==> src/rtl/fibonacci.sv <==
// Iterative Fibonacci engine: start captures n, one addition per clock, done pulses with F(n).
// Optional FIB_SATURATE_EN: sticky overflow tracking, results past 2^32-1 read 32'hFFFF_FFFF.
module fibonacci #(
    parameter int unsigned N_WIDTH = 8
) (
    input  logic [N_WIDTH-1:0] num,
    input  logic               start,
    input  logic               clk,
    output logic [31:0]        fib,
    output logic               done,
    input  logic               rst
);

    localparam int unsigned DATA_W = 32;

    typedef enum logic {
        IDLE = 1'b0,
        RUN  = 1'b1
    } state_e;

    state_e              state_q;
    logic [DATA_W-1:0]   a_q;
    logic [DATA_W-1:0]   b_q;
    logic [DATA_W-1:0]   fib_q;
    logic [N_WIDTH-1:0]  cnt_q;
    logic                done_q;

`ifdef FIB_SATURATE_EN
    // Carry out of bit 31 marks the new b as no longer exact.
    logic [DATA_W:0]     sum_d;
    logic                ovf_a_q;
    logic                ovf_b_q;
    assign sum_d = {1'b0, a_q} + {1'b0, b_q};
`else
    logic [DATA_W-1:0]   sum_d;
    assign sum_d = a_q + b_q;
`endif

    always_ff @(posedge clk) begin
        if (rst) begin
            state_q <= IDLE;
            a_q     <= '0;
            b_q     <= DATA_W'(1);
            cnt_q   <= '0;
            fib_q   <= '0;
            done_q  <= 1'b0;
`ifdef FIB_SATURATE_EN
            ovf_a_q <= 1'b0;
            ovf_b_q <= 1'b0;
`endif
        end else if (start) begin
            // Start wins in any state; an aborted job never reports done.
            state_q <= RUN;
            a_q     <= '0;
            b_q     <= DATA_W'(1);
            cnt_q   <= num;
            done_q  <= 1'b0;
`ifdef FIB_SATURATE_EN
            ovf_a_q <= 1'b0;
            ovf_b_q <= 1'b0;
`endif
        end else begin
            case (state_q)
                IDLE: begin
                    done_q <= 1'b0;
                end
                RUN: begin
                    if (cnt_q != '0) begin
                        a_q   <= b_q;
                        b_q   <= sum_d[DATA_W-1:0];
                        cnt_q <= cnt_q - N_WIDTH'(1);
`ifdef FIB_SATURATE_EN
                        ovf_a_q <= ovf_b_q;
                        ovf_b_q <= ovf_a_q | ovf_b_q | sum_d[DATA_W];
`endif
                    end else begin
`ifdef FIB_SATURATE_EN
                        fib_q <= ovf_a_q ? {DATA_W{1'b1}} : a_q;
`else
                        fib_q <= a_q;
`endif
                        done_q  <= 1'b1;
                        state_q <= IDLE;
                    end
                end
                default: begin
                    state_q <= IDLE;
                    done_q  <= 1'b0;
                end
            endcase
        end
    end

    assign fib  = fib_q;
    assign done = done_q;

endmodule

==> config.mk <==
export PLATFORM = ihp-sg13g2
export DESIGN_NAME = fibonacci
export DESIGN_NICKNAME = d
export VERILOG_FILES = /design/src/rtl/fibonacci.sv
export SDC_FILE = /design/constraint.sdc
export NUM_CORES = 1
export LEC_CHECK = 0
export BUFFER_PORTS_ARGS = -buffer_cell sg13g2_buf_2
export CELL_PAD_IN_SITES_DETAIL_PLACEMENT = 0
export CELL_PAD_IN_SITES_GLOBAL_PLACEMENT = 1
export CORE_ASPECT_RATIO = 1.75
export CORE_MARGIN = 20
export CORE_UTILIZATION = 45
export DETAILED_ROUTE_END_ITERATION = 16
export PLACE_DENSITY_LB_ADDON = 0.1
export SLEW_MARGIN = 20
export SYNTH_ARGS = -nofsm -noshare
export SYNTH_HDL_FRONTEND = slang
export SYNTH_SLANG_ARGS = --single-unit
==> constraint.sdc <==
create_clock -name clk -period 5.7 [get_ports clk]
set_clock_uncertainty 0.2 [all_clocks]
set_input_delay 1.14 -clock clk [delete_from_list [all_inputs] [get_ports clk]]
set_output_delay 1.14 -clock clk [all_outputs]
set_load 0.1 [all_outputs]
==> flow_metrics.env, run 1 <==
export IMPL_dpl_cell_area_sq_um=12830
export IMPL_final_setup_violations=0
export IMPL_cts_root_buf="buf_8"
export IMPL_die_height_microns=257.2
export IMPL_post_synth_inst_count=838
export IMPL_layout_nets=991
export IMPL_worst_hold_path_num_cells=2
export IMPL_dieWidth_microns=164.1
export IMPL_number_of_distinct_standard_cells_referenced_by_the_synthesized_netlist=35
export IMPL_unrepaired_setup_endpoints_after_global_routing="no"
export IMPL_seq_power_share_pct=58.7
export IMPL_hold_bufs_at_cts=0
export IMPL_leading_cell_type_by_number_of_instances_after_synthesis="nand2_1"
export IMPL_grt_max_degree=17
export IMPL_final_hold_violation_count=0
export IMPL_peakVddDrop_mv=4.343
export IMPL_wl_per_cell_microns=22.34
export IMPL_netSwitchingPower_mw=0.2750
export IMPL_category_of_the_most_critical_setup_path="register to register"
export IMPL_reg2regPathDepth=12
export IMPL_synth_warnings=1
export IMPL_place_detailed_hpwl_microns=17040
export IMPL_core_area_sq_um=26210
export IMPL_synth_seq_area_share_pct=42.79
export IMPL_pre_cts_ws_ns=2.902
export IMPL_timing_final_max_slew_violations=0
export IMPL_postCtsResizedCells=0
export IMPL_intPower_mw=1.451
export IMPL_cts_htree_levels=4
export IMPL_final_core_util_pct=51.92
export IMPL_grt_remaining_overflow=0
export IMPL_worst_pin_slew_ns=0.3701
export IMPL_cts_buffers=17
export IMPL_routed_wl_microns=21980
export IMPL_io_pins=44
export IMPL_ys_ff_latch=106
export IMPL_setup_tns_final_ns=0
export IMPL_netlist_area_leader_share_pct=42.79
export IMPL_maximum_clock_path_buffer_count=2
export IMPL_grt_first_pass_wirelength_microns=35600
export IMPL_min_path_type="register to register"
export IMPL_setup_worst_path_start_class="register"
export IMPL_number_of_buffers_inserted_to_repair_setup_after_cts=0
export IMPL_effective_utilization_at_floorplan_pct=46.29
export IMPL_path_clk_slew_ns=0.03
export IMPL_post_synth_main_area_contributors="dfrbpq_1, nand2_1, a21oi_1, nor2_1, xnor2_1"
export IMPL_postLayoutCellArea_sq_um=13610
export IMPL_area_delta_synth_final_pct=12.16
export IMPL_routed_via_count=5593
export IMPL_fmax_ghz=0.3886
export IMPL_power_switching_fraction_pct=15.92
export IMPL_fp_row_count=56
export IMPL_failed_checks="max-fanout violations"
export IMPL_path_max_fanout=8
export IMPL_diodes=0
export IMPL_routability_congestion=0.4915
export IMPL_p_comb_share_pct=3.7
export IMPL_fill_cells=1573
export IMPL_pwr_share_clk_pct=37.5
export IMPL_drt_first_iter_violations=283
export IMPL_route_detailed_drc=0
export IMPL_run_status="finished with violations"
export IMPL_timing_max_slew_rel_slack_pct=85.24
export IMPL_postSynth_topFlopCell="dfrbpq_1"
export IMPL_cp_data_arrival_time_ns=2.55
export IMPL_synth_commonest_cells="nand2_1, dfrbpq_1, a21oi_1, nor2_1, buf_1"
export IMPL_first_global_vias=5637
export IMPL_cellPowerDensity_nw_per_um2=126.9
export IMPL_leakage_nw=832.4
export IMPL_avgViaCountPerCell=5.684
export IMPL_cp_end_kind="register"
export IMPL_post_synth_top_area_cell="dfrbpq_1"
export IMPL_portBuffers=43
export IMPL_gr_usage_all_layers_pct=7.259
export IMPL_cts_sinks=106
export IMPL_min_period_over_period_pct=45.15
export IMPL_pins_over_their_fanout_limit=1
export IMPL_drive_gt1_share_pct=6.911
export IMPL_detail_route_first_pass_iterations=5
export IMPL_finalPower_mw=1.727
export IMPL_syn_avg_cell_area_sq_um=14.48
export IMPL_synth_area_sq_um=12130
export IMPL_post_route_min_period_ns=2.574
export IMPL_ant_nets=0
export IMPL_antenna_found_initial=0
export IMPL_tritoncts="built"
export IMPL_dieArea_sq_um=42220
export IMPL_maxCapViolCount=0
export IMPL_fin_ws_ns=3.126
export IMPL_tapCellCount=0
export IMPL_required_ns=5.68
export IMPL_worstSkewPairLatency_ns=0.30
[layer usage]
| layer | vias to the layer above | GRT usage (%) | wire, microns |
|---|---|---|---|
| Metal5 | - | 0 | 5 |
| Metal4 | 2 | 0.1173 | 560 |
| Metal3 | 78 | 10.13 | 8501 |
| Metal2 | 2469 | 19.84 | 12920 |
| Metal1 | 3044 | - | - |
[critical path, cell delays in order, from the launching register on]
cell and delay [ns]:
dfrbpq_1 0.20, or4_1 0.24, or3_1 0.16, nor3_1 0.23, nand2b_1 0.21, buf_1 0.20
buf_1 0.14, buf_1 0.16, buf_1 0.22, buf_1 0.22, nor2_1 0.09, xnor2_1 0.11
nor2_1 0.06
[logic make-up (layout without fill, tap and decap cells)]
kind of cell	count (synthesis)	in the layout	share of synthesized area, %
simple gates	390	390	27.20
compound gates	178	178	14.34
flops	106	106	42.79
buf+inv	101	142	8.015
xor+xnor	56	56	6.699
mux	6	6	0.8972
other cells	1	106	0.05981
[state kept, by name, indices dropped and copies added, names as in the netlist]
signal / flops
a_q: 32
state_q: 1
b_q: 32
fib: 32
done: 1
cnt_q: 8
[final cells by class]
| class | instances | area [sq um] | area share (%) |
|---|---|---|---|
| Sequential cell | 106 | 5193 | 38.15 |
| Clock buffer | 17 | 749.3 | 5.506 |
| Tie cell | 106 | 769.3 | 5.653 |
| Clock inverter | 6 | 32.66 | 0.2400 |
| Inverter | 21 | 114.3 | 0.8399 |
| Timing Repair Buffer | 98 | 789.3 | 5.799 |
| Multi-Input combinational cell | 630 | 5962 | 43.81 |
[power groups by stage]
stage          clock network [mW]  registers (mW)  logic, mW
5_1_grt                     0.691            1.01     0.0744
3_3_place_gp                    0            1.02     0.0639
6_report                    0.648            1.01     0.0647
4_1_cts                     0.664            1.01     0.0648
2_1_floorplan                   0            1.02     0.0450
3_5_place_dp                    0            1.02     0.0645
[through the flow]
stage / instances / hold slack [ns]
2_1_floorplan: 943 / 0.08295
3_3_place_gp: 961 / 0.08602
3_5_place_dp: 961 / 0.08970
4_1_cts: 984 / 0.09852
5_1_grt: 984 / 0.1188
6_report: 984 / 0.09660
[worst paths after layout]
kind / start / endpoint / slack [ns]
worst max register to register: cnt_q[0]$_SDFFE_PP0P_ / b_q[12]$_SDFFE_PP0P_ / 3.13
worst min register to register: fib[11]$_SDFFE_PP0P_ / fib[11]$_SDFFE_PP0P_ / 0.1
worst max-delay path: cnt_q[0]$_SDFFE_PP0P_ / b_q[12]$_SDFFE_PP0P_ / 3.13
worst min-delay path: fib[11]$_SDFFE_PP0P_ / fib[11]$_SDFFE_PP0P_ / 0.1
[cell usage in the layout (no fill, tap or decap), drive strengths merged, types with 16 or more instances in the layout]
master and count:
a21oi 106, dfrbpq 106, tiehi 106, nand3 19
nor2 92, o21ai 41, nand2 161, or3 16
and2 18, nor3 16, inv 27, buf 115
xor2 23, xnor2 33
No activity file was read; power rests on OpenSTA's default activity.
==> run 2, diff against run 1 <==
--- a/config.mk
+++ b/config.mk
@@ -10,7 +10,7 @@
 export CELL_PAD_IN_SITES_GLOBAL_PLACEMENT = 1
 export CORE_ASPECT_RATIO = 1.75
 export CORE_MARGIN = 20
-export CORE_UTILIZATION = 45
+export CORE_UTILIZATION = 44
 export DETAILED_ROUTE_END_ITERATION = 16
 export PLACE_DENSITY_LB_ADDON = 0.1
 export SLEW_MARGIN = 20
==> constraint.sdc (replaced) <==
create_clock -name clk -period 2.3 [get_ports clk]
set_clock_uncertainty 0.2 [all_clocks]
set_input_delay 0.46 -clock clk [delete_from_list [all_inputs] [get_ports clk]]
set_output_delay 0.46 -clock clk [all_outputs]
set_load 0.1 [all_outputs]
==> run 2 against run 1 <==
The run still ends with max-fanout violations unresolved. Register-to-register slack got worse by 3.0 ns. Sequential cell count did not move. Sequential power rose by 150%. Global-route usage barely moved. Final area rose by 4.1%. Via count rose by 3.9%. Cell count rose by 5.4%. Power rose by 150%. Sequential share of layout area fell by 1.5 points. Critical path type unchanged. Critical endpoint is now b_q[25]$_SDFFE_PP0P_. Largest power group unchanged.
==> flow_metrics.env, run 2 (synthesized netlist as in run 1, its figures left out) <==
export IMPL_post_route_min_period_ns=2.217
export IMPL_finalPower_mw=4.303
export IMPL_routed_wl_microns=22990
export IMPL_crit_top_cell="nor4_1"
export IMPL_effective_utilization_at_floorplan_pct=44.96
export IMPL_routability_congestion=0.4943
export IMPL_timing_critical_path_slowest_stage_cell="a221oi_1"
export IMPL_cts_root_buf="buf_8"
export IMPL_dieArea_sq_um=42990
export IMPL_failed_checks="max-fanout violations"
export IMPL_peakVddDrop_mv=15.70
export IMPL_dpl_cell_area_sq_um=13170
export IMPL_crit_buf_inv=0
export IMPL_route_detailed_drc=0
export IMPL_min_period_over_period_pct=96.39
export IMPL_min_path_type="register to register"
export IMPL_wl_per_cell_microns=22.17
export IMPL_layout_nets=1044
export IMPL_setup_worst_path_end="b_q[25]$_SDFFE_PP0P_"
export IMPL_setup_worst_path_start_class="register"
export IMPL_category_of_the_most_critical_setup_path="register to register"
export IMPL_tritoncts="built"
export IMPL_worst_hold_startpoint="fib[6]$_SDFFE_PP0P_"
export IMPL_drt_first_iter_violations=335
export IMPL_path_cells="or2_1 > a221oi_1 > nor4_1 > a21o_1 > nor3_2 > nand4_1 > and3_1 > nor4_1 > nor4_2 > xor2_1 > nor2_1"
export IMPL_grt_max_degree=17
export IMPL_hold_bufs_at_cts=0
export IMPL_grt_first_pass_wirelength_microns=36680
export IMPL_postLayoutCellArea_sq_um=14170
export IMPL_fmax_ghz=0.4511
export IMPL_cts_sinks=106
export IMPL_io_pins=44
export IMPL_diodes=0
export IMPL_dieWidth_microns=165.5
export IMPL_maxCapViolCount=0
export IMPL_gr_usage_all_layers_pct=7.298
export IMPL_tapCellCount=0
export IMPL_unrepaired_setup_endpoints_after_global_routing="yes"
export IMPL_critical_path_cell_count=11
export IMPL_cts_htree_levels=4
export IMPL_routed_via_count=5811
export IMPL_reg2regPathDepth=11
export IMPL_timing_final_max_slew_violations=0
export IMPL_ant_nets=0
export IMPL_crit_reg2reg_launch="a_q[19]$_SDFFE_PP0P_"
export IMPL_critical_path_top_delay_family="simple AND/OR/NAND/NOR gates"
export IMPL_leakage_nw=851.0
export IMPL_crit_path_max_incr_delay_ns=0.25
export IMPL_path_max_fanout=5
export IMPL_core_area_sq_um=26990
export IMPL_grt_remaining_overflow=0
export IMPL_reg_to_reg_endpoint="b_q[25]$_SDFFE_PP0P_"
export IMPL_place_detailed_hpwl_microns=17780
export IMPL_path_clk_slew_ns=0.03
export IMPL_worst_pin_slew_ns=0.4099
export IMPL_timing_reg2reg_setup_slack_ns=0.08
export IMPL_layout_common_cells="nand2_1, tiehi, dfrbpq_1"
export IMPL_cellPowerDensity_nw_per_um2=303.6
export IMPL_worstSkewPairLatency_ns=0.30
export IMPL_fp_row_count=57
export IMPL_cp_end_kind="register"
export IMPL_required_ns=2.28
export IMPL_timing_critical_path_from="a_q[19]$_SDFFE_PP0P_"
export IMPL_final_setup_violations=0
export IMPL_mostFrequentLayoutCell="nand2_1"
export IMPL_area_delta_synth_final_pct=16.81
export IMPL_antenna_found_initial=0
export IMPL_drive_gt1_share_pct=9.547
export IMPL_pins_over_their_fanout_limit=1
export IMPL_avgViaCountPerCell=5.604
export IMPL_die_height_microns=259.7
export IMPL_final_hold_violation_count=0
export IMPL_portBuffers=43
export IMPL_cts_buffers=17
export IMPL_detail_route_first_pass_iterations=4
export IMPL_first_global_vias=5729
export IMPL_maximum_clock_path_buffer_count=2
export IMPL_run_status="finished with violations"
export IMPL_cp_data_arrival_time_ns=2.20
export IMPL_timing_max_slew_rel_slack_pct=83.65
run 2: changes by cell type in the layout (fill, tap and decap cells not counted), moves of 4 or more:
cell	before	now
a21oi_1	102	98
buf_2	43	51
buf_8	1	6
buf_1	55	94
dfrbpq_2	0	5
a21oi_2	4	8
dfrbpq_1	106	101
run 2: worst min path at each step:
stage | endpoint | cells past startpoint
floorplan | cnt_q[7]$_SDFFE_PP0P_ | 2
global placement | fib[9]$_SDFFE_PP0P_ | 2
detailed placement | fib[6]$_SDFFE_PP0P_ | 2
CTS | fib[6]$_SDFFE_PP0P_ | 2
global route | fib[14]$_SDFFE_PP0P_ | 2
finish | fib[6]$_SDFFE_PP0P_ | 2
run 2: repair_timing:
item,in CTS,in global routing
setup buffers,0,20
setup endpoints to repair,0,10
resized for setup,0,19
run 2: metal layers:
layer | vias up | global-route usage (%) | share of wire, % | routed length [microns]
Metal3 | 117 | 10.00 | 37 | 8588
Metal4 | 0 | 0.09119 | 3.0 | 692
Metal5 | - | 0 | 0 | 0
Metal2 | 2542 | 19.98 | 60 | 13710
Metal1 | 3152 | - | - | -
run 2: worst reg2reg max path, delay by kind of cell (launching register included):
family                    cells  stage delay [ns]
AOI/OAI and AO/OA             2             0.40
and+or+nand+nor               8             1.20
DFF                           1             0.20
xor gates and xnor gates      1             0.11
run 2: layout make-up:
cell class / count / area, sq um
fillers: 1615 / 12820
multi-input cells: 630 / 6029
flip-flops and latches: 106 / 5202
repair buffers: 151 / 1277
tie cells: 106 / 769.3
clock buffers: 17 / 749.3
inverters: 21 / 114.3
clock inverters: 6 / 32.66
run 2: power breakdown:
part	switching (mW)	internal, mW
combinational	0.126	0.0550
clock	0.558	1.05
sequential	0.00654	2.51
run 2: through the flow:
stage / setup TNS (ns) / hold slack (ns) / std cells / worst slack, ns / util [%]
2_1_floorplan: 0 / 0.08295 / 943 / 0.2396 / -
6_report: 0 / 0.09262 / 1037 / 0.08305 / 52.51
3_5_place_dp: 0 / 0.08919 / 994 / 0.07803 / 48.77
5_1_grt: -0.1087 / 0.1123 / 1037 / -0.05798 / 52.51
4_1_cts: 0 / 0.09892 / 1017 / 0.05653 / 51.67
3_3_place_gp: 0 / 0.08423 / 994 / 0.1160 / 48.77
==> run 3, diff against run 2 <==
--- a/config.mk
+++ b/config.mk
@@ -12,7 +12,7 @@
 export CORE_MARGIN = 20
 export CORE_UTILIZATION = 44
 export DETAILED_ROUTE_END_ITERATION = 16
-export PLACE_DENSITY_LB_ADDON = 0.1
+export PLACE_DENSITY = 0.82
 export SLEW_MARGIN = 20
 export SYNTH_ARGS = -nofsm -noshare
 export SYNTH_HDL_FRONTEND = slang
==> run 3 against run 2 <==
The flow still finishes with violations (max-fanout violations). Core utilization fell by 0.21 points. Critical path type unchanged. Highest routed layer is now Metal5. Final area fell by 0.40%. Largest power group unchanged. Sequential power is essentially flat. Via count is 1.9% lower. Global-route usage decreased by 0.44 points.
==> flow_metrics.env, run 3 (synthesized netlist as in run 1, its figures left out) <==
export IMPL_grt_most_used_layer="Metal2"
export IMPL_routed_via_count=5702
export IMPL_layout_nets=1044
export IMPL_timing_max_slew_rel_slack_pct=88.76
export IMPL_p_comb_share_pct=4.0
export IMPL_ant_nets=0
export IMPL_cts_root_buf="buf_8"
export IMPL_core_area_sq_um=26990
export IMPL_mostFrequentLayoutCell="nand2_1"
export IMPL_effective_utilization_at_floorplan_pct=44.96
export IMPL_portBuffers=43
export IMPL_fp_row_count=57
export IMPL_failed_checks="max-fanout violations"
export IMPL_fmax_ghz=0.4496
export IMPL_peakVddDrop_mv=5.502
export IMPL_sequential_cell_area_sq_um=5211
export IMPL_wl_per_cell_microns=20.69
export IMPL_hold_bufs_at_cts=0
export IMPL_cp_data_arrival_time_ns=2.22
export IMPL_postLayoutCellArea_sq_um=14120
export IMPL_multi_input_area_sq_um=5980
export IMPL_routed_wl_microns=21460
export IMPL_min_period_over_period_pct=96.70
export IMPL_drt_first_iter_violations=255
export IMPL_netSwitchingPower_mw=0.6891
export IMPL_cellPowerDensity_nw_per_um2=304.6
export IMPL_cts_buffers=17
export IMPL_final_hold_violation_count=0
export IMPL_pre_cts_ws_ns=0.02015
export IMPL_path_clk_slew_ns=0.03
export IMPL_path_max_fanout=3
export IMPL_finalHoldWorstSlack_ns=0.09391
export IMPL_grt_max_degree=17
export IMPL_grt_remaining_overflow=0
export IMPL_groute_layer_metal2_usage_pct=18.61
export IMPL_pwr_share_clk_pct=37.5
export IMPL_maxCapViolCount=0
export IMPL_route_detailed_drc=0
export IMPL_antenna_found_initial=0
export IMPL_worst_pin_slew_ns=0.2818
export IMPL_category_of_the_most_critical_setup_path="register to register"
export IMPL_intPower_mw=3.610
export IMPL_io_pins=44
export IMPL_dieWidth_microns=165.5
export IMPL_cp_end_kind="register"
export IMPL_cts_htree_levels=4
export IMPL_diodes=0
export IMPL_dpl_cell_area_sq_um=13130
export IMPL_run_status="finished with violations"
export IMPL_grt_first_pass_wirelength_microns=34490
export IMPL_tapCellCount=0
export IMPL_min_path_type="register to register"
export IMPL_worstSkewPairLatency_ns=0.32
export IMPL_gr_usage_all_layers_pct=6.861
export IMPL_routability_congestion=0.4816
export IMPL_drt_metal2_wl_microns=12700
export IMPL_area_delta_synth_final_pct=16.34
export IMPL_leakage_nw=850.0
export IMPL_detail_route_first_pass_iterations=4
export IMPL_dr_wl_metal4_microns=702
export IMPL_drive_gt1_share_pct=10.03
export IMPL_power_switching_fraction_pct=16.03
export IMPL_first_global_vias=5612
export IMPL_cts_sinks=106
export IMPL_tritoncts="built"
export IMPL_final_core_util_pct=52.30
export IMPL_layout_common_cells="nand2_1, tiehi, a21oi_1"
export IMPL_die_height_microns=259.7
export IMPL_avgViaCountPerCell=5.499
export IMPL_dieArea_sq_um=42990
export IMPL_required_ns=2.29
export IMPL_seq_power_share_pct=58.5
export IMPL_timing_final_max_slew_violations=0
export IMPL_grt_util_metal4_pct=0.08105
export IMPL_setup_worst_path_start_class="register"
export IMPL_place_detailed_hpwl_microns=16420
export IMPL_maximum_clock_path_buffer_count=2
export IMPL_post_route_min_period_ns=2.224
export IMPL_final_setup_violations=0
export IMPL_pins_over_their_fanout_limit=1
export IMPL_fill_cells=1644
export IMPL_unrepaired_setup_endpoints_after_global_routing="yes"
export IMPL_metal3RoutedLength_microns=8040
export IMPL_fin_ws_ns=0.07592
export IMPL_use_metal3_pct=9.548
## run 3: cell types whose count changed in the layout (fill, tap and decap cells not counted), moves of 2 or more
| cell | before | now |
|---|---|---|
| a21oi_1 | 98 | 101 |
| nor2_1 | 89 | 91 |
| buf_8 | 6 | 3 |
| nor2_2 | 3 | 1 |
| dfrbpq_1 | 101 | 96 |
| dfrbpq_2 | 5 | 10 |
| a21oi_2 | 8 | 5 |
| buf_2 | 51 | 60 |
| buf_1 | 94 | 86 |
| buf_4 | 1 | 3 |
## run 3: power by group through the flow
| stage | clock network, mW | registers [mW] | logic (mW) |
|---|---|---|---|
| floorplan | 0 | 2.54 | 0.111 |
| CTS | 1.64 | 2.51 | 0.175 |
| finish | 1.61 | 2.51 | 0.173 |
| global placement | 0 | 2.54 | 0.174 |
| global route | 1.73 | 2.51 | 0.197 |
| detailed placement | 0 | 2.54 | 0.173 |
## run 3: worst max-delay path, stage by stage, from the launching register on
cell and delay (ns):
dfrbpq_1 0.19, xor2_1 0.14, nand4_1 0.14, buf_2 0.11
nor4_2 0.15, buf_2 0.13, and3_1 0.12, a221oi_1 0.07
buf_2 0.12, a221oi_1 0.23, buf_1 0.13, a21oi_2 0.03
or3_1 0.13, nand3_1 0.05, mux2_1 0.15
## run 3: repair_timing
item / 4_1_cts / 5_1_grt
setup buffers: 0 / 21
endpoints found under the setup margin: 0 / 9
hold endpoints to repair: 0 / 0
resized for setup: 0 / 16
## run 3: per-layer routing
layer,vias to the layer above,part of all wire (%)
Metal5,-,0.070
Metal4,2,3.3
Metal3,103,37
Metal2,2437,59
Metal1,3160,-
## run 3: layout make-up
| type | count | area share [%] |
|---|---|---|
| Tie cell | 106 | 5.449 |
| Inverter | 21 | 0.8225 |
| Clock buffer | 17 | 5.308 |
| Multi-Input combinational cell | 630 | 42.36 |
| Clock inverter | 6 | 0.2313 |
| Timing Repair Buffer | 151 | 8.919 |
| Sequential cell | 106 | 36.91 |
## run 3: stage by stage
step | setup TNS (ns) | total power [mW] | cells
finish | 0 | 4.300 | 1037
global route | -0.2497 | 4.438 | 1037
CTS | 0 | 4.332 | 1016
detailed placement | 0 | 2.711 | 993
global placement | 0 | 2.711 | 993
floorplan | 0 | 2.649 | 943
## run 3: path summary, 6_finish.rpt
path | depth (start not counted) | slack [ns] | to | start
worst max-delay path | 14 | 0.08 | b_q[31]$_SDFFE_PP0P_ | a_q[15]$_SDFFE_PP0P_
worst min-delay path | 2 | 0.09 | fib[31]$_SDFFE_PP0P_ | fib[31]$_SDFFE_PP0P_
worst max register to register | 14 | 0.08 | b_q[31]$_SDFFE_PP0P_ | a_q[15]$_SDFFE_PP0P_
worst min register to register | 2 | 0.09 | fib[31]$_SDFFE_PP0P_ | fib[31]$_SDFFE_PP0P_
